This design was run with modified .lib files in place of the original ASAP7 PDK's. Gate delays, capacitances and power were changed (see the excerpt below), so these are not the results of the original ASAP7. The PDK's .lef, .gds and wire RC files are unchanged.

**config.mk**
```make
export PLATFORM = asap7
export DESIGN_NAME = decode_stage
export DESIGN_NICKNAME = d
export VERILOG_FILES = /design/src/rtl/decode_pkg.sv /design/src/rtl/decode_stage_regfile.sv /design/src/rtl/decode_stage.sv
export SDC_FILE = /design/constraint.sdc
export NUM_CORES = 1
export LEC_CHECK = 0
export ABC_AREA = 1
export BUFFER_PORTS_ARGS = -buffer_cell BUFx4_ASAP7_75t_R
export CAP_MARGIN = 10
export CORE_ASPECT_RATIO = 0.8
export CORE_MARGIN = 2.5
export CORE_UTILIZATION = 30
export CORNER = WC
export CTS_CLUSTER_SIZE = 30
export DETAILED_ROUTE_END_ITERATION = 8
export SYNTH_ARGS = -nofsm -noshare
export SYNTH_HDL_FRONTEND = slang
export SYNTH_SLANG_ARGS = --single-unit
export WC_NLDM_LIB_FILES = /design/modified/asap7sc7p5t_AO_RVT_SS_nldm_211120.lib /design/modified/asap7sc7p5t_INVBUF_RVT_SS_nldm_220122.lib /design/modified/asap7sc7p5t_OA_RVT_SS_nldm_211120.lib /design/modified/asap7sc7p5t_SIMPLE_RVT_SS_nldm_211120.lib /design/modified/asap7sc7p5t_SEQ_RVT_SS_nldm_220123.lib
```
**constraint.sdc**
```tcl
# times in ps, capacitances in fF
create_clock -name clk -period 1240 [get_ports clk]
set_input_delay 186 -clock clk [delete_from_list [all_inputs] [get_ports clk]]
set_output_delay 186 -clock clk [all_outputs]
set_load 5 [all_outputs]
```
**src/rtl/decode_pkg.sv**
```systemverilog
// decode_pkg: shared encodings for the ARM decode stage.
//   - ALUControl encoding driven to execute
//   - condition-code encoding of Instr[31:28]
//   - op (Instr[27:26]) and data-processing cmd (Instr[24:21]) values
//   - address of the PC alias in the register file
package decode_pkg;

    typedef enum logic [2:0] {
        ALU_ADD = 3'b000,
        ALU_SUB = 3'b001,
        ALU_AND = 3'b010,
        ALU_ORR = 3'b011,
        ALU_MOV = 3'b100
    } alu_ctrl_e;

    // 4'b1111 is deliberately absent: it never passes.
    typedef enum logic [3:0] {
        COND_EQ = 4'h0,
        COND_NE = 4'h1,
        COND_CS = 4'h2,
        COND_CC = 4'h3,
        COND_MI = 4'h4,
        COND_PL = 4'h5,
        COND_VS = 4'h6,
        COND_VC = 4'h7,
        COND_HI = 4'h8,
        COND_LS = 4'h9,
        COND_GE = 4'hA,
        COND_LT = 4'hB,
        COND_GT = 4'hC,
        COND_LE = 4'hD,
        COND_AL = 4'hE
    } cond_e;

    localparam logic [1:0] OP_DP  = 2'b00;
    localparam logic [1:0] OP_MEM = 2'b01;
    localparam logic [1:0] OP_BR  = 2'b10;

    localparam logic [3:0] CMD_AND = 4'b0000;
    localparam logic [3:0] CMD_SUB = 4'b0010;
    localparam logic [3:0] CMD_ADD = 4'b0100;
    localparam logic [3:0] CMD_CMP = 4'b1010;
    localparam logic [3:0] CMD_ORR = 4'b1100;
    localparam logic [3:0] CMD_MOV = 4'b1101;

    localparam logic [3:0] REG_PC = 4'd15;

endpackage

```
**src/rtl/decode_stage_regfile.sv**
```systemverilog
// regfile: 15 x DATA_WIDTH register file (R0-R14) for the decode stage.
// Ports:
//   clk, reset       rising-edge clock, synchronous active-high reset (clears R0-R14)
//   RA1, RA2         combinational read addresses; address 15 returns PCPlus8
//   RD1, RD2         read data
//   WE3, WA3, WD3    write port; writes to address 15 are dropped (PC lives in fetch)
//   PCPlus8          value aliased onto R15
module regfile
    import decode_pkg::*;
#(
    parameter int DATA_WIDTH = 32
) (
    input  logic                  clk,
    input  logic                  reset,
    input  logic [3:0]            RA1,
    input  logic [3:0]            RA2,
    input  logic                  WE3,
    input  logic [3:0]            WA3,
    input  logic [DATA_WIDTH-1:0] WD3,
    input  logic [DATA_WIDTH-1:0] PCPlus8,
    output logic [DATA_WIDTH-1:0] RD1,
    output logic [DATA_WIDTH-1:0] RD2
);

    logic [DATA_WIDTH-1:0] rf_q [0:14];

    always_ff @(posedge clk) begin
        if (reset) begin
            for (int i = 0; i < 15; i++) begin
                rf_q[i] <= '0;
            end
        end else if (WE3 && (WA3 != REG_PC)) begin
            rf_q[WA3] <= WD3;
        end
    end

    // No write-to-read bypass: a same-cycle read sees the pre-edge value.
    assign RD1 = (RA1 == REG_PC) ? PCPlus8 : rf_q[RA1];
    assign RD2 = (RA2 == REG_PC) ? PCPlus8 : rf_q[RA2];

endmodule

```
**src/rtl/decode_stage.sv**
```systemverilog
// decode_stage: decode stage of the single-cycle ARM datapath.
// Decodes Instr, reads operands, builds the extended immediate, evaluates the
// condition field against the NZCV flags register and produces gated control.
// Ports:
//   clk, reset                 rising-edge clock, synchronous active-high reset
//   Instr, PCPlus8             fetched instruction and the R15 read value
//   WE3, WA3, WD3              writeback port into the register file
//   ALUFlags                   NZCV from execute, captured on flag-setting ops
//   RD1, RD2, ExtImm           operands for execute
//   ALUControl, ALUSrc         ALU operation and B-operand select
//   RegWrite, MemWrite,
//   MemtoReg, PCSrc            control (write controls gated by CondEx)
//   CondEx, Flags              condition result and the registered NZCV
module decode_stage
    import decode_pkg::*;
#(
    parameter int DATA_WIDTH = 32
) (
    input  logic                  clk,
    input  logic                  reset,
    input  logic [31:0]           Instr,
    input  logic [DATA_WIDTH-1:0] PCPlus8,
    input  logic                  WE3,
    input  logic [3:0]            WA3,
    input  logic [DATA_WIDTH-1:0] WD3,
    input  logic [3:0]            ALUFlags,
    output logic [DATA_WIDTH-1:0] RD1,
    output logic [DATA_WIDTH-1:0] RD2,
    output logic [DATA_WIDTH-1:0] ExtImm,
    output logic [2:0]            ALUControl,
    output logic                  ALUSrc,
    output logic                  RegWrite,
    output logic                  MemWrite,
    output logic                  MemtoReg,
    output logic                  PCSrc,
    output logic                  CondEx,
    output logic [3:0]            Flags
);

    logic [1:0]  op;
    logic [3:0]  cmd;
    logic [3:0]  rn;
    logic [3:0]  rd;
    logic [3:0]  ra2;
    logic        i_bit;
    logic        s_bit;

    assign op    = Instr[27:26];
    assign i_bit = Instr[25];
    assign cmd   = Instr[24:21];
    assign s_bit = Instr[20];
    assign rn    = Instr[19:16];
    assign rd    = Instr[15:12];

    alu_ctrl_e             alu_ctrl;
    logic                  alu_src;
    logic                  reg_w_pre;
    logic                  mem_w_pre;
    logic                  mem_to_reg;
    logic                  branch;
    logic                  flag_w_pre;
    logic                  ra2_is_rd;
    logic [DATA_WIDTH-1:0] ext_imm;

    // Data-processing immediate: imm8 rotated right by twice the rot field.
    logic [31:0] imm8_ext;
    logic [4:0]  rot_amt;
    logic [31:0] imm_rot;

    assign imm8_ext = {24'd0, Instr[7:0]};
    assign rot_amt  = {Instr[11:8], 1'b0};
    assign imm_rot  = (imm8_ext >> rot_amt) | (imm8_ext << (6'd32 - {1'b0, rot_amt}));

    always_comb begin
        alu_ctrl   = ALU_ADD;
        alu_src    = 1'b0;
        reg_w_pre  = 1'b0;
        mem_w_pre  = 1'b0;
        mem_to_reg = 1'b0;
        branch     = 1'b0;
        flag_w_pre = 1'b0;
        ra2_is_rd  = 1'b0;
        ext_imm    = '0;
        case (op)
            OP_DP: begin
                alu_src = i_bit;
                if (i_bit) begin
                    ext_imm = imm_rot;
                end
                case (cmd)
                    CMD_ADD: begin alu_ctrl = ALU_ADD; reg_w_pre = 1'b1; flag_w_pre = s_bit; end
                    CMD_SUB: begin alu_ctrl = ALU_SUB; reg_w_pre = 1'b1; flag_w_pre = s_bit; end
                    CMD_AND: begin alu_ctrl = ALU_AND; reg_w_pre = 1'b1; flag_w_pre = s_bit; end
                    CMD_ORR: begin alu_ctrl = ALU_ORR; reg_w_pre = 1'b1; flag_w_pre = s_bit; end
                    CMD_MOV: begin alu_ctrl = ALU_MOV; reg_w_pre = 1'b1; flag_w_pre = s_bit; end
                    // CMP always sets flags, whatever the S bit says.
                    CMD_CMP: begin alu_ctrl = ALU_SUB; flag_w_pre = 1'b1; end
                    default: ;
                endcase
            end
            OP_MEM: begin
                alu_src  = 1'b1;
                alu_ctrl = Instr[23] ? ALU_ADD : ALU_SUB;
                ext_imm  = {20'd0, Instr[11:0]};
                if (Instr[20]) begin
                    reg_w_pre  = 1'b1;
                    mem_to_reg = 1'b1;
                end else begin
                    mem_w_pre = 1'b1;
                    // STR needs the store data register on port 2.
                    ra2_is_rd = 1'b1;
                end
            end
            OP_BR: begin
                alu_src = 1'b1;
                branch  = 1'b1;
                ext_imm = {{6{Instr[23]}}, Instr[23:0], 2'b00};
            end
            default: ;
        endcase
    end

    assign ra2 = ra2_is_rd ? rd : Instr[3:0];

    regfile #(
        .DATA_WIDTH(DATA_WIDTH)
    ) u_regfile (
        .clk    (clk),
        .reset  (reset),
        .RA1    (rn),
        .RA2    (ra2),
        .WE3    (WE3),
        .WA3    (WA3),
        .WD3    (WD3),
        .PCPlus8(PCPlus8),
        .RD1    (RD1),
        .RD2    (RD2)
    );

    // Condition check against the registered NZCV.
    logic [3:0] flags_q;
    logic [3:0] flags_d;
    logic       n_f;
    logic       z_f;
    logic       c_f;
    logic       v_f;
    logic       cond_ok;

    assign {n_f, z_f, c_f, v_f} = flags_q;

    always_comb begin
        cond_ok = 1'b0;
        case (cond_e'(Instr[31:28]))
            COND_EQ: cond_ok = z_f;
            COND_NE: cond_ok = ~z_f;
            COND_CS: cond_ok = c_f;
            COND_CC: cond_ok = ~c_f;
            COND_MI: cond_ok = n_f;
            COND_PL: cond_ok = ~n_f;
            COND_VS: cond_ok = v_f;
            COND_VC: cond_ok = ~v_f;
            COND_HI: cond_ok = c_f & ~z_f;
            COND_LS: cond_ok = ~c_f | z_f;
            COND_GE: cond_ok = (n_f == v_f);
            COND_LT: cond_ok = (n_f != v_f);
            COND_GT: cond_ok = ~z_f & (n_f == v_f);
            COND_LE: cond_ok = z_f | (n_f != v_f);
            COND_AL: cond_ok = 1'b1;
            default: cond_ok = 1'b0;
        endcase
    end

    always_comb begin
        flags_d = flags_q;
        if (flag_w_pre && cond_ok) begin
            flags_d = ALUFlags;
        end
    end

    always_ff @(posedge clk) begin
        if (reset) begin
            flags_q <= 4'b0000;
        end else begin
            flags_q <= flags_d;
        end
    end

    assign Flags      = flags_q;
    assign CondEx     = cond_ok;
    assign ALUControl = alu_ctrl;
    assign ALUSrc     = alu_src;
    assign ExtImm     = ext_imm;
    assign MemtoReg   = mem_to_reg;
    assign RegWrite   = reg_w_pre & cond_ok;
    assign MemWrite   = mem_w_pre & cond_ok;
    // A taken write to R15 redirects fetch just like a branch.
    assign PCSrc      = cond_ok & (branch | (reg_w_pre & (rd == REG_PC)));

endmodule

```
**asap7_excerpts/config.mk**
```make
# Excerpt of asap7/config.mk
# The design's config.mk overrides what is set with ?=.
export DONT_USE_CELLS          = *x1p*_ASAP7* *xp*_ASAP7*
export DONT_USE_CELLS          += SDF* ICG*
export PLACE_DENSITY ?= 0.60
export MIN_ROUTING_LAYER       ?= M2
export MIN_CLK_ROUTING_LAYER   ?= M4
export MAX_ROUTING_LAYER       ?= M7
```
**asap7_excerpts/tech.lef**
```lef
# Excerpt of asap7/lef/asap7_tech_1x_201209.lef
LAYER M2
  TYPE ROUTING ;
  DIRECTION HORIZONTAL ;
  WIDTH 0.018 ;
  PITCH 0.045 0.036 ;
END M2
LAYER M3
  TYPE ROUTING ;
  DIRECTION VERTICAL ;
  PITCH 0.036 ;
  WIDTH 0.018 ;
END M3
LAYER M4
  TYPE ROUTING ;
  DIRECTION HORIZONTAL ;
  PITCH 0.048 ;
  WIDTH 0.024 ;
END M4
LAYER M5
  TYPE ROUTING ;
  DIRECTION VERTICAL ;
  PITCH 0.048 ;
  WIDTH 0.024 ;
END M5
LAYER M6
  TYPE ROUTING ;
  DIRECTION HORIZONTAL ;
  PITCH 0.064 ;
  WIDTH 0.032 ;
END M6
LAYER M7
  TYPE ROUTING ;
  DIRECTION VERTICAL ;
  PITCH 0.064 ;
  WIDTH 0.032 ;
  TYPE ROUTING ;
  DIRECTION VERTICAL ;
END M7
# Excerpt of asap7/lef/asap7sc7p5t_28_R_1x_220121a.lef
SITE asap7sc7p5t
  CLASS CORE ;
  SIZE 0.054 BY 0.270 ;
END asap7sc7p5t
```
**asap7_excerpts/setRC.tcl**
```tcl
# Excerpt of asap7/setRC.tcl
# kohm/um and fF/um, for estimates until the routed wires are extracted.
set_layer_rc -layer M2 -resistance 4.62311E-02 -capacitance 1.84542E-01
set_layer_rc -layer M3 -resistance 3.63251E-02 -capacitance 1.53955E-01
set_layer_rc -layer M4 -resistance 2.03083E-02 -capacitance 1.89434E-01
set_layer_rc -layer M5 -resistance 1.93005E-02 -capacitance 1.71593E-01
set_layer_rc -layer M6 -resistance 1.18619E-02 -capacitance 1.76146E-01
set_layer_rc -layer M7 -resistance 1.25311E-02 -capacitance 1.47030E-01
set_wire_rc -signal -resistance 3.23151E-02 -capacitance 1.73323E-01
set_wire_rc -clock -resistance 5.13971E-02 -capacitance 1.44549E-01
```
**asap7_excerpts/modified/cells.lib**
```liberty
/* modified .lib (not the original values) */
/* An excerpt, not the whole library; the values are the modified ones that the flow read. Cells:
   for some kinds of gate, the type with the most instances after synthesis of the first run. It
   also covers part of the worst setup path after synthesis of the first run. Some of that path's
   arcs have their delay table, with only the index points near the path's slews and loads. The
   other tables are samples, cut to their first index points. Units and nominal conditions, the same
   in each file, are given once. Other cells, attributes and tables are omitted. */
/* /design/modified/asap7sc7p5t_AO_RVT_SS_nldm_211120.lib (modified) */
library (asap7sc7p5t_AO_RVT_SS_nldm_211120) {
  delay_model : table_lookup;
  capacitive_load_unit (1,ff);
  leakage_power_unit : "1pW";
  time_unit : "1ps";
  voltage_unit : "1V";
  input_threshold_pct_fall : 50;
  input_threshold_pct_rise : 50;
  nom_voltage : 0.63;
  output_threshold_pct_fall : 50;
  output_threshold_pct_rise : 50;
  slew_lower_threshold_pct_fall : 10;
  slew_lower_threshold_pct_rise : 10;
  slew_upper_threshold_pct_fall : 90;
  slew_upper_threshold_pct_rise : 90;
  lu_table_template (delay_template_7x7_x1) {
    variable_1 : input_net_transition;
    variable_2 : total_output_net_capacitance;
  }
  power_lut_template (power_template_7x7_x1) {
    variable_1 : input_transition_time;
    variable_2 : total_output_net_capacitance;
  }
  cell (AO21x1_ASAP7_75t_R) {
    area : 0.08748;
    leakage_power () {
      value : 2664.6;
    }
    pin (Y) {
      direction : output;
      function : "(A1 * A2) + (B)";
      internal_power () {
        related_pin : "B";
        when : "(!A1 * !A2)";
        rise_power (power_template_7x7_x1) {
          index_1 ("5, 10");
          index_2 ("0.72, 1.44");
          values ( \
            "0.078439, 0.0810122", \
            "0.0761669, 0.0788396" \
          );
        }
      }
    }
    pin (A1) {
      direction : input;
      capacitance : 0.535086;
    }
    pin (A2) {
      direction : input;
      capacitance : 0.549382;
    }
    pin (B) {
      direction : input;
      capacitance : 0.550307;
    }
  }
  cell (AOI21x1_ASAP7_75t_R) {
    area : 0.11664;
    pin (Y) {
      direction : output;
      function : "(!A1 * !B) + (!A2 * !B)";
      timing () {
        related_pin : "A1";
        timing_sense : negative_unate;
        timing_type : combinational;
        cell_rise (delay_template_7x7_x1) {
          index_1 ("40, 80");
          index_2 ("0.72, 1.44, 2.88");
          values ( \
            "14.0028, 17.681, 24.0738", \
            "17.0444, 21.6596, 29.3974" \
          );
        }
      }
    }
    pin (A1) {
      direction : input;
      capacitance : 1.07063;
    }
    pin (A2) {
      direction : input;
      capacitance : 0.920766;
    }
    pin (B) {
      direction : input;
      capacitance : 1.109;
    }
  }
}
/* /design/modified/asap7sc7p5t_INVBUF_RVT_SS_nldm_220122.lib (modified) */
library (asap7sc7p5t_INVBUF_RVT_SS_nldm_211120) {
  lu_table_template (delay_template_7x7_x1) {
    variable_1 : input_net_transition;
    variable_2 : total_output_net_capacitance;
  }
  cell (BUFx2_ASAP7_75t_R) {
    area : 0.0729;
    leakage_power () {
      value : 2300.8;
    }
    pin (Y) {
      direction : output;
      function : "A";
    }
    pin (A) {
      direction : input;
      capacitance : 0.39507;
    }
  }
  cell (BUFx3_ASAP7_75t_R) {
    area : 0.08748;
    pin (Y) {
      direction : output;
      function : "A";
      timing () {
        related_pin : "A";
        timing_sense : positive_unate;
        timing_type : combinational;
        cell_fall (delay_template_7x7_x1) {
          index_1 ("5, 10, 20");
          index_2 ("2.88, 5.76");
          values ( \
            "34.3895, 41.299", \
            "36.3786, 43.2597", \
            "40.8411, 47.7391" \
          );
        }
      }
    }
    pin (A) {
      direction : input;
      capacitance : 0.458411;
    }
  }
  cell (BUFx4f_ASAP7_75t_R) {
    area : 0.11664;
    pin (Y) {
      direction : output;
      function : "A";
      timing () {
        related_pin : "A";
        timing_sense : positive_unate;
        timing_type : combinational;
        cell_fall (delay_template_7x7_x1) {
          index_1 ("5, 10, 20, 40, 80");
          index_2 ("5.76, 11.52, 23.04");
          values ( \
            "37.4436, 46.9789, 64.5912", \
            "39.5102, 49.0433, 66.6593", \
            "43.9331, 53.4655, 71.1034", \
            "52.454, 61.9795, 79.4187", \
            "65.6012, 75.4477, 93.2364" \
          );
        }
      }
    }
    pin (A) {
      direction : input;
      capacitance : 0.739917;
    }
  }
  cell (BUFx6f_ASAP7_75t_R) {
    area : 0.1458;
    pin (Y) {
      direction : output;
      function : "A";
      timing () {
        related_pin : "A";
        timing_sense : positive_unate;
        timing_type : combinational;
        cell_fall (delay_template_7x7_x1) {
          index_1 ("5, 10, 20");
          index_2 ("2.88, 5.76");
          values ( \
            "28.5903, 32.7163", \
            "30.8966, 34.9446", \
            "35.146, 39.2749" \
          );
        }
      }
    }
    pin (A) {
      direction : input;
      capacitance : 0.873007;
    }
  }
  cell (INVx1_ASAP7_75t_R) {
    area : 0.04374;
    leakage_power () {
      value : 1654.75;
    }
    pin (Y) {
      direction : output;
      function : "!A";
      timing () {
        related_pin : "A";
        timing_sense : negative_unate;
        timing_type : combinational;
        cell_rise (delay_template_7x7_x1) {
          index_1 ("20, 40");
          index_2 ("0.72, 1.44, 2.88, 5.76");
          values ( \
            "15.3621, 20.2291, 29.6088, 48.1804", \
            "20.3694, 27.0945, 37.2749, 55.9003" \
          );
        }
      }
    }
    pin (A) {
      direction : input;
      capacitance : 0.491951;
    }
  }
}
/* /design/modified/asap7sc7p5t_OA_RVT_SS_nldm_211120.lib (modified) */
library (asap7sc7p5t_OA_RVT_SS_nldm_211120) {
  lu_table_template (delay_template_7x7_x1) {
    variable_1 : input_net_transition;
    variable_2 : total_output_net_capacitance;
  }
  power_lut_template (power_template_7x7_x1) {
    variable_1 : input_transition_time;
    variable_2 : total_output_net_capacitance;
  }
  cell (OAI21x1_ASAP7_75t_R) {
    area : 0.11664;
    pin (Y) {
      direction : output;
      function : "(!A1 * !A2) + (!B)";
      timing () {
        related_pin : "A1";
        timing_sense : negative_unate;
        timing_type : combinational;
        cell_fall (delay_template_7x7_x1) {
          index_1 ("5, 10, 20, 40");
          index_2 ("0.72, 1.44");
          values ( \
            "9.25575, 12.0403", \
            "10.3676, 13.1894", \
            "12.3966, 15.4115", \
            "15.4276, 18.9969" \
          );
        }
      }
    }
    pin (A1) {
      direction : input;
      capacitance : 0.781462;
    }
    pin (A2) {
      direction : input;
      capacitance : 0.664519;
    }
    pin (B) {
      direction : input;
      capacitance : 0.887346;
    }
  }
  cell (OAI22x1_ASAP7_75t_R) {
    area : 0.1458;
    leakage_power () {
      value : 4384.62;
    }
    pin (Y) {
      direction : output;
      function : "(!A1 * !A2) + (!B1 * !B2)";
      internal_power () {
        related_pin : "B2";
        when : "(!A1 * A2 * !B1)";
        rise_power (power_template_7x7_x1) {
          index_1 ("5, 10");
          index_2 ("0.72, 1.44, 2.88");
          values ( \
            "0.192656, 0.193266, 0.19381", \
            "0.190307, 0.190619, 0.191943" \
          );
        }
      }
    }
    pin (A1) {
      direction : input;
      capacitance : 0.749643;
    }
    pin (A2) {
      direction : input;
      capacitance : 0.85484;
    }
    pin (B1) {
      direction : input;
      capacitance : 0.684132;
    }
    pin (B2) {
      direction : input;
      capacitance : 0.789237;
    }
  }
}
/* /design/modified/asap7sc7p5t_SIMPLE_RVT_SS_nldm_211120.lib (modified) */
library (asap7sc7p5t_SIMPLE_RVT_SS_nldm_211120) {
  lu_table_template (delay_template_7x7_x1) {
    variable_1 : input_net_transition;
    variable_2 : total_output_net_capacitance;
  }
  cell (AND2x2_ASAP7_75t_R) {
    area : 0.08748;
    leakage_power () {
      value : 2529.48;
    }
    pin (Y) {
      direction : output;
      function : "(A * B)";
      timing () {
        related_pin : "A";
        timing_sense : positive_unate;
        timing_type : combinational;
        cell_rise (delay_template_7x7_x1) {
          index_1 ("5, 10, 20");
          index_2 ("1.44, 2.88, 5.76");
          values ( \
            "34.2812, 41.155, 53.2618", \
            "36.0088, 42.8791, 54.9944", \
            "39.1823, 46.0313, 58.1428" \
          );
        }
      }
    }
    pin (A) {
      direction : input;
      capacitance : 0.344572;
    }
    pin (B) {
      direction : input;
      capacitance : 0.377599;
    }
  }
  cell (NAND2x1_ASAP7_75t_R) {
    area : 0.08748;
    leakage_power () {
      value : 1183.08;
    }
    pin (Y) {
      direction : output;
      function : "(!A) + (!B)";
    }
    pin (A) {
      direction : input;
      capacitance : 0.924899;
    }
    pin (B) {
      direction : input;
      capacitance : 0.924444;
    }
  }
  cell (NAND3x1_ASAP7_75t_R) {
    area : 0.16038;
    pin (Y) {
      direction : output;
      function : "(!A) + (!B) + (!C)";
      timing () {
        related_pin : "A";
        timing_sense : negative_unate;
        timing_type : combinational;
        cell_rise (delay_template_7x7_x1) {
          index_1 ("20, 40");
          index_2 ("2.88, 5.76");
          values ( \
            "22.0966, 34.3611", \
            "26.7119, 39.1734" \
          );
        }
      }
    }
    pin (A) {
      direction : input;
      capacitance : 1.2053;
    }
    pin (B) {
      direction : input;
      capacitance : 1.17111;
    }
    pin (C) {
      direction : input;
      capacitance : 1.11928;
    }
  }
  cell (NOR2x1_ASAP7_75t_R) {
    area : 0.08748;
    leakage_power () {
      value : 1677.14;
    }
    pin (Y) {
      direction : output;
      function : "(!A * !B)";
      timing () {
        related_pin : "A";
        timing_sense : negative_unate;
        timing_type : combinational;
        cell_rise (delay_template_7x7_x1) {
          index_1 ("5, 10, 20");
          index_2 ("0.72, 1.44");
          values ( \
            "12.6897, 16.9213", \
            "14.1749, 18.4379", \
            "16.746, 21.0408" \
          );
        }
      }
    }
    pin (A) {
      direction : input;
      capacitance : 0.836782;
    }
    pin (B) {
      direction : input;
      capacitance : 0.850532;
    }
  }
  cell (OR3x1_ASAP7_75t_R) {
    area : 0.08748;
    leakage_power () {
      value : 1694.45;
    }
    pin (Y) {
      direction : output;
      function : "(A) + (B) + (C)";
      timing () {
        related_pin : "A";
        timing_sense : positive_unate;
        timing_type : combinational;
        cell_rise (delay_template_7x7_x1) {
          index_1 ("5, 10, 20");
          index_2 ("0.72, 1.44");
          values ( \
            "22.5234, 28.2294", \
            "24.5653, 30.2994", \
            "28.6374, 34.341" \
          );
        }
      }
    }
    pin (A) {
      direction : input;
      capacitance : 0.549179;
    }
    pin (B) {
      direction : input;
      capacitance : 0.510903;
    }
    pin (C) {
      direction : input;
      capacitance : 0.511424;
    }
  }
}
/* /design/modified/asap7sc7p5t_SEQ_RVT_SS_nldm_220123.lib (modified) */
library (asap7sc7p5t_SEQ_RVT_SS_nldm_220123) {
  lu_table_template (delay_template_7x7) {
    variable_1 : input_net_transition;
    variable_2 : total_output_net_capacitance;
  }
  power_lut_template (passive_power_template_7x1) {
    variable_1 : input_transition_time;
  }
  cell (DFFHQNx1_ASAP7_75t_R) {
    area : 0.2916;
    leakage_power () {
      value : 5320.53;
    }
    pin (QN) {
      direction : output;
      function : "IQN";
      timing () {
        related_pin : "CLK";
        timing_sense : non_unate;
        timing_type : rising_edge;
        cell_rise (delay_template_7x7) {
          index_1 ("5, 10");
          index_2 ("0.72, 1.44");
          values ( \
            "57.1816, 63.5238", \
            "58.6814, 65.0193" \
          );
        }
      }
    }
    pin (CLK) {
      direction : input;
      capacitance : 0.379642;
      internal_power () {
        when : "(!D * !QN)";
        fall_power (passive_power_template_7x1) {
          index_1 ("5, 10");
          values ( \
            "0.379094, 0.377327" \
          );
        }
      }
    }
    pin (D) {
      direction : input;
      capacitance : 0.446017;
    }
    ff (IQN,IQNN) {
      clocked_on : "CLK";
      next_state : "!D";
    }
  }
}
```
(results with the modified .lib)
---- The excerpt's cells in the synthesized netlist of the first run ----
instances and area
  cell type         number  area (sq um)
  AO21x1            721     63.073
  OAI22x1           488     71.150
  DFFHQNx1          484     141.134
  AOI21x1           479     55.871
  NAND2x1           319     27.906
  BUFx2             255     18.590
  OAI21x1           229     26.711
  INVx1             158     6.911
  BUFx3             91      7.961
  NAND3x1           77      12.349
  NOR2x1            52      4.549
  AND2x2            15      1.312
  BUFx6f            10      1.458
  BUFx4f            9       1.050
  OR3x1             3       0.262
  other types (18)  99      11.343
  all cells         3489    451.630

---- Worst setup path after synthesis of the first run, arc by arc ----
OpenSTA, ideal clock, no wires.
launch
  path type ............................... input to output
  arrival at the input port ............... 186.0 ps
arcs
  cell type  arc      transitions   input transition (ps)  fanout  load capacitance (fF)  cell delay (ps)  arrival at the output (ps)
  BUFx3      A -> Y   fall -> fall  0.0                    7       4.69                   36.8             222.8
  INVx1      A -> Y   fall -> rise  28.1                   2       1.74                   25.0             247.8
  OAI21x1    B -> Y   rise -> fall  32.3                   1       0.87                   17.4             265.2
  BUFx6f     A -> Y   fall -> fall  18.5                   5       3.65                   35.6             300.8
  BUFx4f     A -> Y   fall -> fall  16.5                   10      10.37                  50.0             350.8
  BUFx4f     A -> Y   fall -> fall  39.9                   10      10.71                  60.6             411.4
  AOI21x1    A1 -> Y  fall -> rise  41.3                   1       0.78                   14.4             425.8
  OAI21x1    A1 -> Y  rise -> fall  19.6                   1       0.92                   13.1             439.0
  AOI21x1    A2 -> Y  fall -> rise  27.7                   1       0.78                   13.5             452.5
  OAI21x1    A1 -> Y  rise -> fall  20.7                   1       1.21                   14.5             467.0
  NAND3x1    A -> Y   fall -> rise  25.9                   1       5.00                   32.5             499.6
end of the path
  arrival time ............................ 499.6 ps
  required time ........................... 1054.0 ps
  setup slack ............................. 554.4 ps

(results with the modified .lib)
==> results of run 1 <==
==> layer usage <==
| metal | vias up | global-route usage | wire, um |
|---|---|---|---|
| M1 | 12500 | - | - |
| M6 | 2 | 0.000287 | 8 |
| M7 | - | 0 | 2 |
| M5 | 8 | 0.0255 | 726 |
| M2 | 20900 | 0.212 | 5480 |
| M4 | 452 | 0.0285 | 1930 |
| M3 | 3001 | 0.197 | 7750 |
==> logic make-up (layout without fill, tap and decap cells) <==
logic type | count (synthesis) | after routing
and+or+nand+nor | 483 | 483
buffers and inverters | 541 | 521
DFF | 484 | 484
AOI/OAI and AO/OA | 1981 | 1981
==> final cells by class <==
type	instances	area share
clock buffers	49	0.0345
clock inverters	11	0.00374
inverters	164	0.0155
multi-input cells	2464	0.565
flip-flops and latches	484	0.292
well taps	318	0.0192
repair buffers	297	0.0705
==> worst paths after layout <==
path	from	endpoint	slack, ps
worst max-delay path	Instr[27]	RD2[12]	225
worst max register to register	Flags[0]$_SDFFE_PP0P_	Flags[2]$_SDFFE_PP0P_	936
worst min-delay path	u_regfile.rf_q[14][9]$_SDFFCE_PN0P_	u_regfile.rf_q[14][9]$_SDFFCE_PN0P_	64
worst min register to register	u_regfile.rf_q[14][9]$_SDFFCE_PN0P_	u_regfile.rf_q[14][9]$_SDFFCE_PN0P_	64
==> power by group <==
group          switching [W]  internal (W)  total, W
Combinational       0.000126     0.0000494  0.000182
Sequential        0.00000505      0.000312  0.000319
Clock               0.000127      0.000132  0.000259
Total               0.000258      0.000493  0.000760
==> state kept, by name, summed over array words and instances, names as in the netlist <==
name            count
u_regfile.rf_q    480
Flags               4
==> per-stage QoR <==
stage	total power [W]	hold slack, ps	util	setup slack (ps)	area, um^2
after CTS	0.000759	63.2	0.325	265	483
after detailed placement	0.000510	62.9	0.313	265	465
after floorplan	0.000465	60.6	-	554	452
after global placement	0.000510	62.6	0.313	270	465
final	0.000760	63.5	0.325	225	483
after global routing	0.000777	66.4	0.325	221	483
==> layout by cell type (no fill, tap or decap), types with 77 or more instances in the layout <==
| master | count |
|---|---|
| OAI21x1_ASAP7_75t_R | 229 |
| NAND3x1_ASAP7_75t_R | 77 |
| DFFHQNx1_ASAP7_75t_R | 484 |
| OAI22x1_ASAP7_75t_R | 488 |
| BUFx4_ASAP7_75t_R | 212 |
| NAND2x1_ASAP7_75t_R | 319 |
| AO21x1_ASAP7_75t_R | 721 |
| AOI21x1_ASAP7_75t_R | 479 |
| BUFx6f_ASAP7_75t_R | 83 |
| INVx1_ASAP7_75t_R | 152 |
==> worst max-delay path, stage by stage <==
cell and delay, ps:
BUFx4_ASAP7_75t_R 48, INVx2_ASAP7_75t_R 18, NAND2x1_ASAP7_75t_R 21, OAI21x1_ASAP7_75t_R 51, BUFx6f_ASAP7_75t_R 108, BUFx6f_ASAP7_75t_R 155
AO21x1_ASAP7_75t_R 38, AO21x1_ASAP7_75t_R 19, AOI21x1_ASAP7_75t_R 9, OAI21x1_ASAP7_75t_R 21, NAND2x1_ASAP7_75t_R 15, BUFx4_ASAP7_75t_R 61
==> impl_metrics.json, run 1 <==
{
  "run_status": "finished clean",
  "hp-class": "flop to flop",
  "dp_cells": 3727,
  "report.final.setup_viol": 0,
  "post_cts_resized": 0,
  "htree_num_levels": 2,
  "drt_first_pass_iters": 4,
  "final.min_clock_period_ps": 1015,
  "cts_hold_buf": 0,
  "vias_per_cell": 9.72,
  "postSynth.asyncResetShare": 0,
  "maximum_count_of_clock_buffers_along_a_single_path": 3,
  "routed_wirelength_um": 15900,
  "syn2layout_area_growth_pct": 6.98,
  "design.portCount": 216,
  "post-synth-top-count-cell": "AO21x1_ASAP7_75t_R",
  "port_buffers": 215,
  "synth-warning-count": 2,
  "ff2ff_path_depth": 9,
  "tritoncts": "done",
  "timing.final.hold_violations": 0,
  "reg_clk_slew_reported_paths_ps": 23,
  "fin_skew_ps": 8.81,
  "ys_seq_elements": 484,
  "multi_input_area_um2": 273,
  "arrival_ps": 829,
  "peakVddDrop_mv": 0.740,
  "finalSetupTns_ps": 0,
  "crit_path_end_kind": "output pin",
  "synth_area_per_cell_um2": 0.129,
  "fillers": 6643,
  "period_share": 0.819,
  "clk_root_buffer_cell": "BUFx16f_ASAP7_75t_R",
  "timing_worst_setup_path_type": "input port to output pin",
  "adder_cell_share_of_the_synthesized_area": 0,
  "synth-xor-area-share": 0,
  "netlist_instances": 3489,
  "drtIter0Drc": 619,
  "postCtsSetupBuffers": 0,
  "cellLeakagePower_nw": 9600,
  "synth-compound-area-share": 0.497,
  "cts_inserted_buffers": 36,
  "worst_pin_slew_ps": 293,
  "report.final.slew_viol_count": 0,
  "drive_gt1_frac": 0.123,
  "timing.max_slew.rel_slack": 0.0842,
  "worstSetupStartpointType": "input port",
  "post_synth_net_total": 3596,
  "yosys.area_share.simple": 0.107,
  "die_x_um": 48.4,
  "grt_pass1_vias": 30900,
  "synth.yosys.seq_area_share": 0.313,
  "floorplan.die_area_um2": 1920,
  "synth-main-ff-cell": "DFFHQNx1_ASAP7_75t_R",
  "die_height_um": 39.7,
  "power_density_nw_per_um2": 1570,
  "hpwl_um": 9670,
  "placementRows": 127,
  "cts_num_sinks": 484,
  "nets": 3554,
  "starting_density_of_the_core": 0.304,
  "ys_top_cells_by_area": "DFFHQNx1_ASAP7_75t_R, OAI22x1_ASAP7_75t_R, AO21x1_ASAP7_75t_R",
  "worst_path_fanout_max": 55,
  "grt_max_degree": 81,
  "placeableCoreArea_um2": 1490,
  "cp.required_ps": 1054,
  "post_drt_wl_per_cell_um": 4.20,
  "antenna_cells": 0,
  "drtAntennaViolNets": 0,
  "track_usage": 0.0955,
  "hold-path-cell-count": 1,
  "gp_congestion": 0.588,
  "finalNonFillerCells": 3787,
  "final-seq-area_um2": 141,
  "dr_total_vias": 36800,
  "synth.cell_area_um2": 452,
  "remaining_drc_errors": 0,
  "synth.largest_area_cell": "DFFHQNx1_ASAP7_75t_R",
  "first_pass_grt_wire_length_um": 22100,
  "max_cap_viol_count": 0,
  "synth_comb_area_leader": "compound AO/OA/AOI/OAI gates",
  "fmaxAchievable_mhz": 985,
  "grt_overflow": 0,
  "rsz0062_at_grt": "false",
  "yosysUniqueCellTypes": 33,
  "synth_top_cells_by_count": "AO21x1_ASAP7_75t_R, OAI22x1_ASAP7_75t_R, DFFHQNx1_ASAP7_75t_R, AOI21x1_ASAP7_75t_R, NAND2x1_ASAP7_75t_R",
  "synth.top_cell.area_share": 0.313,
  "worstSkewPairLatency_ps": 134
}
Power figures use the tool's default switching activity.
==> run 2, diff against run 1 <==
==> constraint.sdc (replaced) <==
# times in ps, capacitances in fF
create_clock -name clk -period 840 [get_ports clk]
set_input_delay 126 -clock clk [delete_from_list [all_inputs] [get_ports clk]]
set_output_delay 126 -clock clk [all_outputs]
set_load 5 [all_outputs]
(results with the modified .lib)
==> run 2 against run 1 <==
Compared with the run above:
- routed wire length is 1.5% higher
- total power is 47% higher
- core utilization is 0.30 points higher
- worst setup slack worse by 180 ps
- non-clock buffer count is 36 higher
- first-iteration DRC count is 6.8% higher
- sequential power is 47% higher
- largest power group unchanged
- largest cell class unchanged
- clock power is 45% higher
- flip-flop and latch count stayed put
- combinational power is 48% higher
- die area stayed put
==> impl_metrics.json, run 2 (same netlist as run 1, synthesis figures left out) <==
{
  "run_status": "finished clean",
  "placeableCoreArea_um2": 1490,
  "layout.cells.most_common": "AO21x1_ASAP7_75t_R",
  "cts_hold_buf": 0,
  "cp.required_ps": 714,
  "reg_clk_slew_reported_paths_ps": 25,
  "drtIter0Drc": 661,
  "power_density_nw_per_um2": 2290,
  "largest_register": "u_regfile.rf_q",
  "clk_root_buffer_cell": "BUFx16f_ASAP7_75t_R",
  "maximum_count_of_clock_buffers_along_a_single_path": 3,
  "drive_gt1_frac": 0.132,
  "cts_num_sinks": 484,
  "final-seq-area_um2": 141,
  "report.final.setup_viol": 0,
  "final_util": 0.328,
  "fillers": 6651,
  "dr_total_vias": 37100,
  "post_cts_resized": 0,
  "cellLeakagePower_nw": 9730,
  "worst_pin_slew_ps": 294,
  "grt_overflow": 0,
  "routed_wirelength_um": 16100,
  "track_usage": 0.0965,
  "remaining_drc_errors": 0,
  "peakVddDrop_mv": 1.53,
  "tritoncts": "done",
  "finalSetupTns_ps": 0,
  "net_switching_power_w": 0.000382,
  "worstSetupStartpointType": "input port",
  "crit_path_end_kind": "output pin",
  "timing_worst_setup_path_type": "input port to output pin",
  "first_pass_grt_wire_length_um": 22200,
  "period_share": 0.941,
  "largest_reg_flops": 480,
  "die_x_um": 48.4,
  "worstSkewPairLatency_ps": 136,
  "post_drt_wl_per_cell_um": 4.22,
  "floorplan.die_area_um2": 1920,
  "vias_per_cell": 9.71,
  "final_cell_mix": "AO21x1_ASAP7_75t_R, OAI22x1_ASAP7_75t_R, DFFHQNx1_ASAP7_75t_R",
  "grt_max_degree": 83,
  "timing.max_slew.rel_slack": 0.0808,
  "final.min_clock_period_ps": 791,
  "hpwl_um": 10100,
  "power.internal_w": 0.000724,
  "port_buffers": 215,
  "report.final.slew_viol_count": 0,
  "fin_skew_ps": 10.3,
  "syn2layout_area_growth_pct": 7.96,
  "power_frac_seq": 0.421,
  "rsz0062_at_grt": "false",
  "multi_input_area_um2": 273,
  "design.portCount": 216,
  "final_standard_cell_area_without_fillers_um2": 488,
  "drtAntennaViolNets": 0,
  "timing.final.hold_violations": 0,
  "cts_inserted_buffers": 35,
  "drt_first_pass_iters": 4,
  "postCtsSetupBuffers": 0,
  "post_detailed_placement_cell_area_um2": 470,
  "htree_num_levels": 2,
  "power_frac_clock": 0.337,
  "die_height_um": 39.7,
  "grt_pass1_vias": 30700,
  "gp_congestion": 0.584,
  "worst_path_fanout_max": 33,
  "fmaxAchievable_mhz": 1260,
  "power.combinational.fraction": 0.241,
  "hp-class": "input port to flop",
  "power.total_w": 0.00112,
  "starting_density_of_the_core": 0.304,
  "max_cap_viol_count": 0,
  "nets": 3589,
  "power.switching_fraction": 0.342,
  "arrival_ps": 665,
  "placementRows": 127,
  "antenna_cells": 0
}
==> run 2: stage by stage <==
step | hold WS, ps | setup WS, ps | std cells
6_report | 27.2 | 49.4 | 3823
5_1_grt | 19.5 | 44.9 | 3823
4_1_cts | 17.6 | 80.0 | 3823
3_5_place_dp | 62.7 | 81.2 | 3763
3_3_place_gp | 62.3 | 74.2 | 3763
2_1_floorplan | 60.6 | 274 | 3489
==> run 2: layout make-up <==
type | count | share of cell area
multi-input cells | 2464 | 0.559
flip-flops and latches | 484 | 0.289
repair buffers | 333 | 0.0806
clock buffers | 47 | 0.0330
well taps | 318 | 0.0190
inverters | 164 | 0.0153
clock inverters | 13 | 0.00311
==> run 2: worst max-delay path: stages <==
cell	delay (ps)
BUFx4_ASAP7_75t_R	49
INVx1_ASAP7_75t_R	26
NOR2x2_ASAP7_75t_R	48
NAND3x1_ASAP7_75t_R	33
BUFx6f_ASAP7_75t_R	68
BUFx6f_ASAP7_75t_R	99
AOI21x1_ASAP7_75t_R	19
OAI21x1_ASAP7_75t_R	20
AOI21x1_ASAP7_75t_R	15
OAI21x1_ASAP7_75t_R	22
AOI21x1_ASAP7_75t_R	21
BUFx4_ASAP7_75t_R	65
==> run 2: metal layers <==
layer	routed length [um]	share of wire	GRT usage	up-vias
M7	0	0	0	-
M6	5	0.00031	0.000159	0
M5	727	0.045	0.0252	5
M4	1910	0.12	0.0282	415
M3	7800	0.48	0.197	2953
M2	5690	0.35	0.217	21200
M1	-	-	-	12500
==> run 2: worst paths after layout <==
kind	start	end	slack (ps)	cells after the start
max	Instr[26]	RD2[13]	49	12
min	reset	Flags[1]$_SDFFE_PP0P_	27	2
max reg2reg	Flags[0]$_SDFFE_PP0P_	Flags[2]$_SDFFE_PP0P_	534	9
min reg2reg	u_regfile.rf_q[14][8]$_SDFFCE_PN0P_	u_regfile.rf_q[14][8]$_SDFFCE_PN0P_	63	1
==> run 2: power groups by stage <==
stage | combinational, W | sequential, W | clock, W
floorplan | 0.000197 | 0.000485 | 0
global placement | 0.000267 | 0.000486 | 0
detailed placement | 0.000267 | 0.000486 | 0
CTS | 0.000267 | 0.000470 | 0.000374
global route | 0.000277 | 0.000470 | 0.000392
finish | 0.000269 | 0.000470 | 0.000376
==> run 3, diff against run 2 <==
--- a/config.mk
+++ b/config.mk
@@ -14,6 +14,7 @@
 export CORNER = WC
 export CTS_CLUSTER_SIZE = 30
 export DETAILED_ROUTE_END_ITERATION = 8
+export GPL_TIMING_DRIVEN = 0
 export SYNTH_ARGS = -nofsm -noshare
 export SYNTH_HDL_FRONTEND = slang
 export SYNTH_SLANG_ARGS = --single-unit
(results with the modified .lib)
==> run 3 against run 2 <==
Compared with the run above:
- core utilization rose by 0.84 points
- sequential power is essentially flat
- worst setup slack got worse by 9.1 ps
- design area up 2.6%
==> impl_metrics.json, run 3 (same netlist as run 1, synthesis figures left out) <==
{
  "worst_pin_slew_ps": 200,
  "grt_pass1_vias": 32100,
  "design.portCount": 216,
  "tritoncts": "done",
  "reg_clk_slew_reported_paths_ps": 22,
  "timing.max_slew.rel_slack": 0.376,
  "track_usage": 0.113,
  "power_frac_seq": 0.412,
  "run_status": "finished clean",
  "worstSkewPairLatency_ps": 137,
  "peakVddDrop_mv": 1.11,
  "postCtsSetupBuffers": 0,
  "power.total_w": 0.00114,
  "finalSetupTns_ps": 0,
  "power.combinational.fraction": 0.252,
  "drtIter0Drc": 776,
  "fin_skew_ps": 0.240,
  "cellLeakagePower_nw": 9840,
  "remaining_drc_errors": 0,
  "power.internal_w": 0.000724,
  "placeableCoreArea_um2": 1490,
  "cts_hold_buf": 0,
  "net_switching_power_w": 0.000408,
  "report.final.slew_viol_count": 0,
  "placementRows": 127,
  "antenna_cells": 0,
  "hp-class": "input port to flop",
  "rsz0062_at_grt": "false",
  "maximum_count_of_clock_buffers_along_a_single_path": 3,
  "arrival_ps": 674,
  "cp.required_ps": 714,
  "cts_inserted_buffers": 35,
  "max_cap_viol_count": 0,
  "clk_root_buffer_cell": "BUFx16f_ASAP7_75t_R",
  "post_drt_wl_per_cell_um": 4.63,
  "dr_total_vias": 39400,
  "final_cell_mix": "AO21x1_ASAP7_75t_R, OAI22x1_ASAP7_75t_R, DFFHQNx1_ASAP7_75t_R",
  "nets": 3838,
  "power_density_nw_per_um2": 2280,
  "dp_cells": 4012,
  "vias_per_cell": 9.68,
  "starting_density_of_the_core": 0.304,
  "power_frac_clock": 0.336,
  "post_cts_resized": 0,
  "crit_path_end_kind": "output pin",
  "die_height_um": 39.7,
  "drtAntennaViolNets": 0,
  "fmaxAchievable_mhz": 1250,
  "final.min_clock_period_ps": 800,
  "htree_num_levels": 2,
  "layout.cells.most_common": "AO21x1_ASAP7_75t_R",
  "worstSetupStartpointType": "input port",
  "grt_overflow": 0,
  "power.switching_fraction": 0.358,
  "cts_num_sinks": 484,
  "syn2layout_area_growth_pct": 10.7,
  "timing_worst_setup_path_type": "input port to output pin",
  "die_x_um": 48.4,
  "routed_wirelength_um": 18900,
  "floorplan.die_area_um2": 1920,
  "port_buffers": 205,
  "hpwl_um": 14500,
  "grt_max_degree": 22,
  "largest_register": "u_regfile.rf_q",
  "first_pass_grt_wire_length_um": 24900,
  "gp_congestion": 0.656,
  "largest_reg_flops": 480,
  "fillers": 6992,
  "finalNonFillerCells": 4076,
  "report.final.setup_viol": 0,
  "drive_gt1_frac": 0.189,
  "worst_path_fanout_max": 10,
  "period_share": 0.952,
  "timing.final.hold_violations": 0,
  "drt_first_pass_iters": 8
}
[run 3: critical path, stage by stage]
cell                 delay [ps]
BUFx4_ASAP7_75t_R            49
INVx2_ASAP7_75t_R            18
NAND2x1_ASAP7_75t_R          22
OAI21x1_ASAP7_75t_R          45
BUFx3_ASAP7_75t_R            88
BUFx2_ASAP7_75t_R           122
AOI21x1_ASAP7_75t_R          25
OAI21x1_ASAP7_75t_R          23
AOI21x1_ASAP7_75t_R          16
OAI21x1_ASAP7_75t_R          30
OAI21x1_ASAP7_75t_R          30
BUFx4_ASAP7_75t_R            68
[run 3: cell type report]
class / instances / area (um^2) / share of cell area
repair buffers: 205 / 20.9 / 0.0418
well taps: 318 / 9.27 / 0.0185
flip-flops and latches: 484 / 141 / 0.282
clock inverters: 19 / 2.55 / 0.00510
clock buffers: 45 / 15.6 / 0.0313
inverters: 164 / 7.28 / 0.0146
plain buffers: 377 / 30.5 / 0.0609
multi-input cells: 2464 / 273 / 0.546
[run 3: layer usage]
layer / wire (um) / vias to the layer above / share of wire / track usage
M1: - / 13000 / - / -
M2: 6430 / 22100 / 0.34 / 0.245
M3: 8380 / 3738 / 0.44 / 0.211
M4: 3040 / 565 / 0.16 / 0.0611
M5: 982 / 37 / 0.052 / 0.0345
M6: 47 / 0 / 0.0025 / 0.00144
M7: 0 / - / 0 / 0
[run 3: per-stage QoR]
| step | util | hold slack (ps) | setup WS [ps] | area (um^2) |
|---|---|---|---|---|
| 2_1_floorplan | - | 60.6 | 274 | 452 |
| 3_3_place_gp | 0.324 | 63.3 | 56.3 | 482 |
| 3_5_place_dp | 0.324 | 63.6 | 57.6 | 482 |
| 4_1_cts | 0.337 | 8.33 | 57.0 | 500 |
| 5_1_grt | 0.337 | 12.8 | 42.7 | 500 |
| 6_report | 0.337 | 15.4 | 40.3 | 500 |
[run 3: power by group through the flow]
| stage | registers (W) | clock network, W | logic [W] |
|---|---|---|---|
| after floorplan | 0.000485 | 0 | 0.000197 |
| after global placement | 0.000486 | 0 | 0.000281 |
| after detailed placement | 0.000486 | 0 | 0.000281 |
| after CTS | 0.000470 | 0.000379 | 0.000282 |
| after global routing | 0.000471 | 0.000396 | 0.000293 |
| final | 0.000470 | 0.000383 | 0.000288 |
[run 3: final timing paths]
path | slack [ps] | to | start | depth (start not counted)
hold / removal | 15 | Flags[1]$_SDFFE_PP0P_ | reset | 2
setup reg to reg | 527 | Flags[3]$_SDFFE_PP0P_ | Flags[0]$_SDFFE_PP0P_ | 10
setup / recovery | 40 | RD2[18] | Instr[27] | 12
hold reg to reg | 64 | u_regfile.rf_q[14][6]$_SDFFCE_PN0P_ | u_regfile.rf_q[14][6]$_SDFFCE_PN0P_ | 1
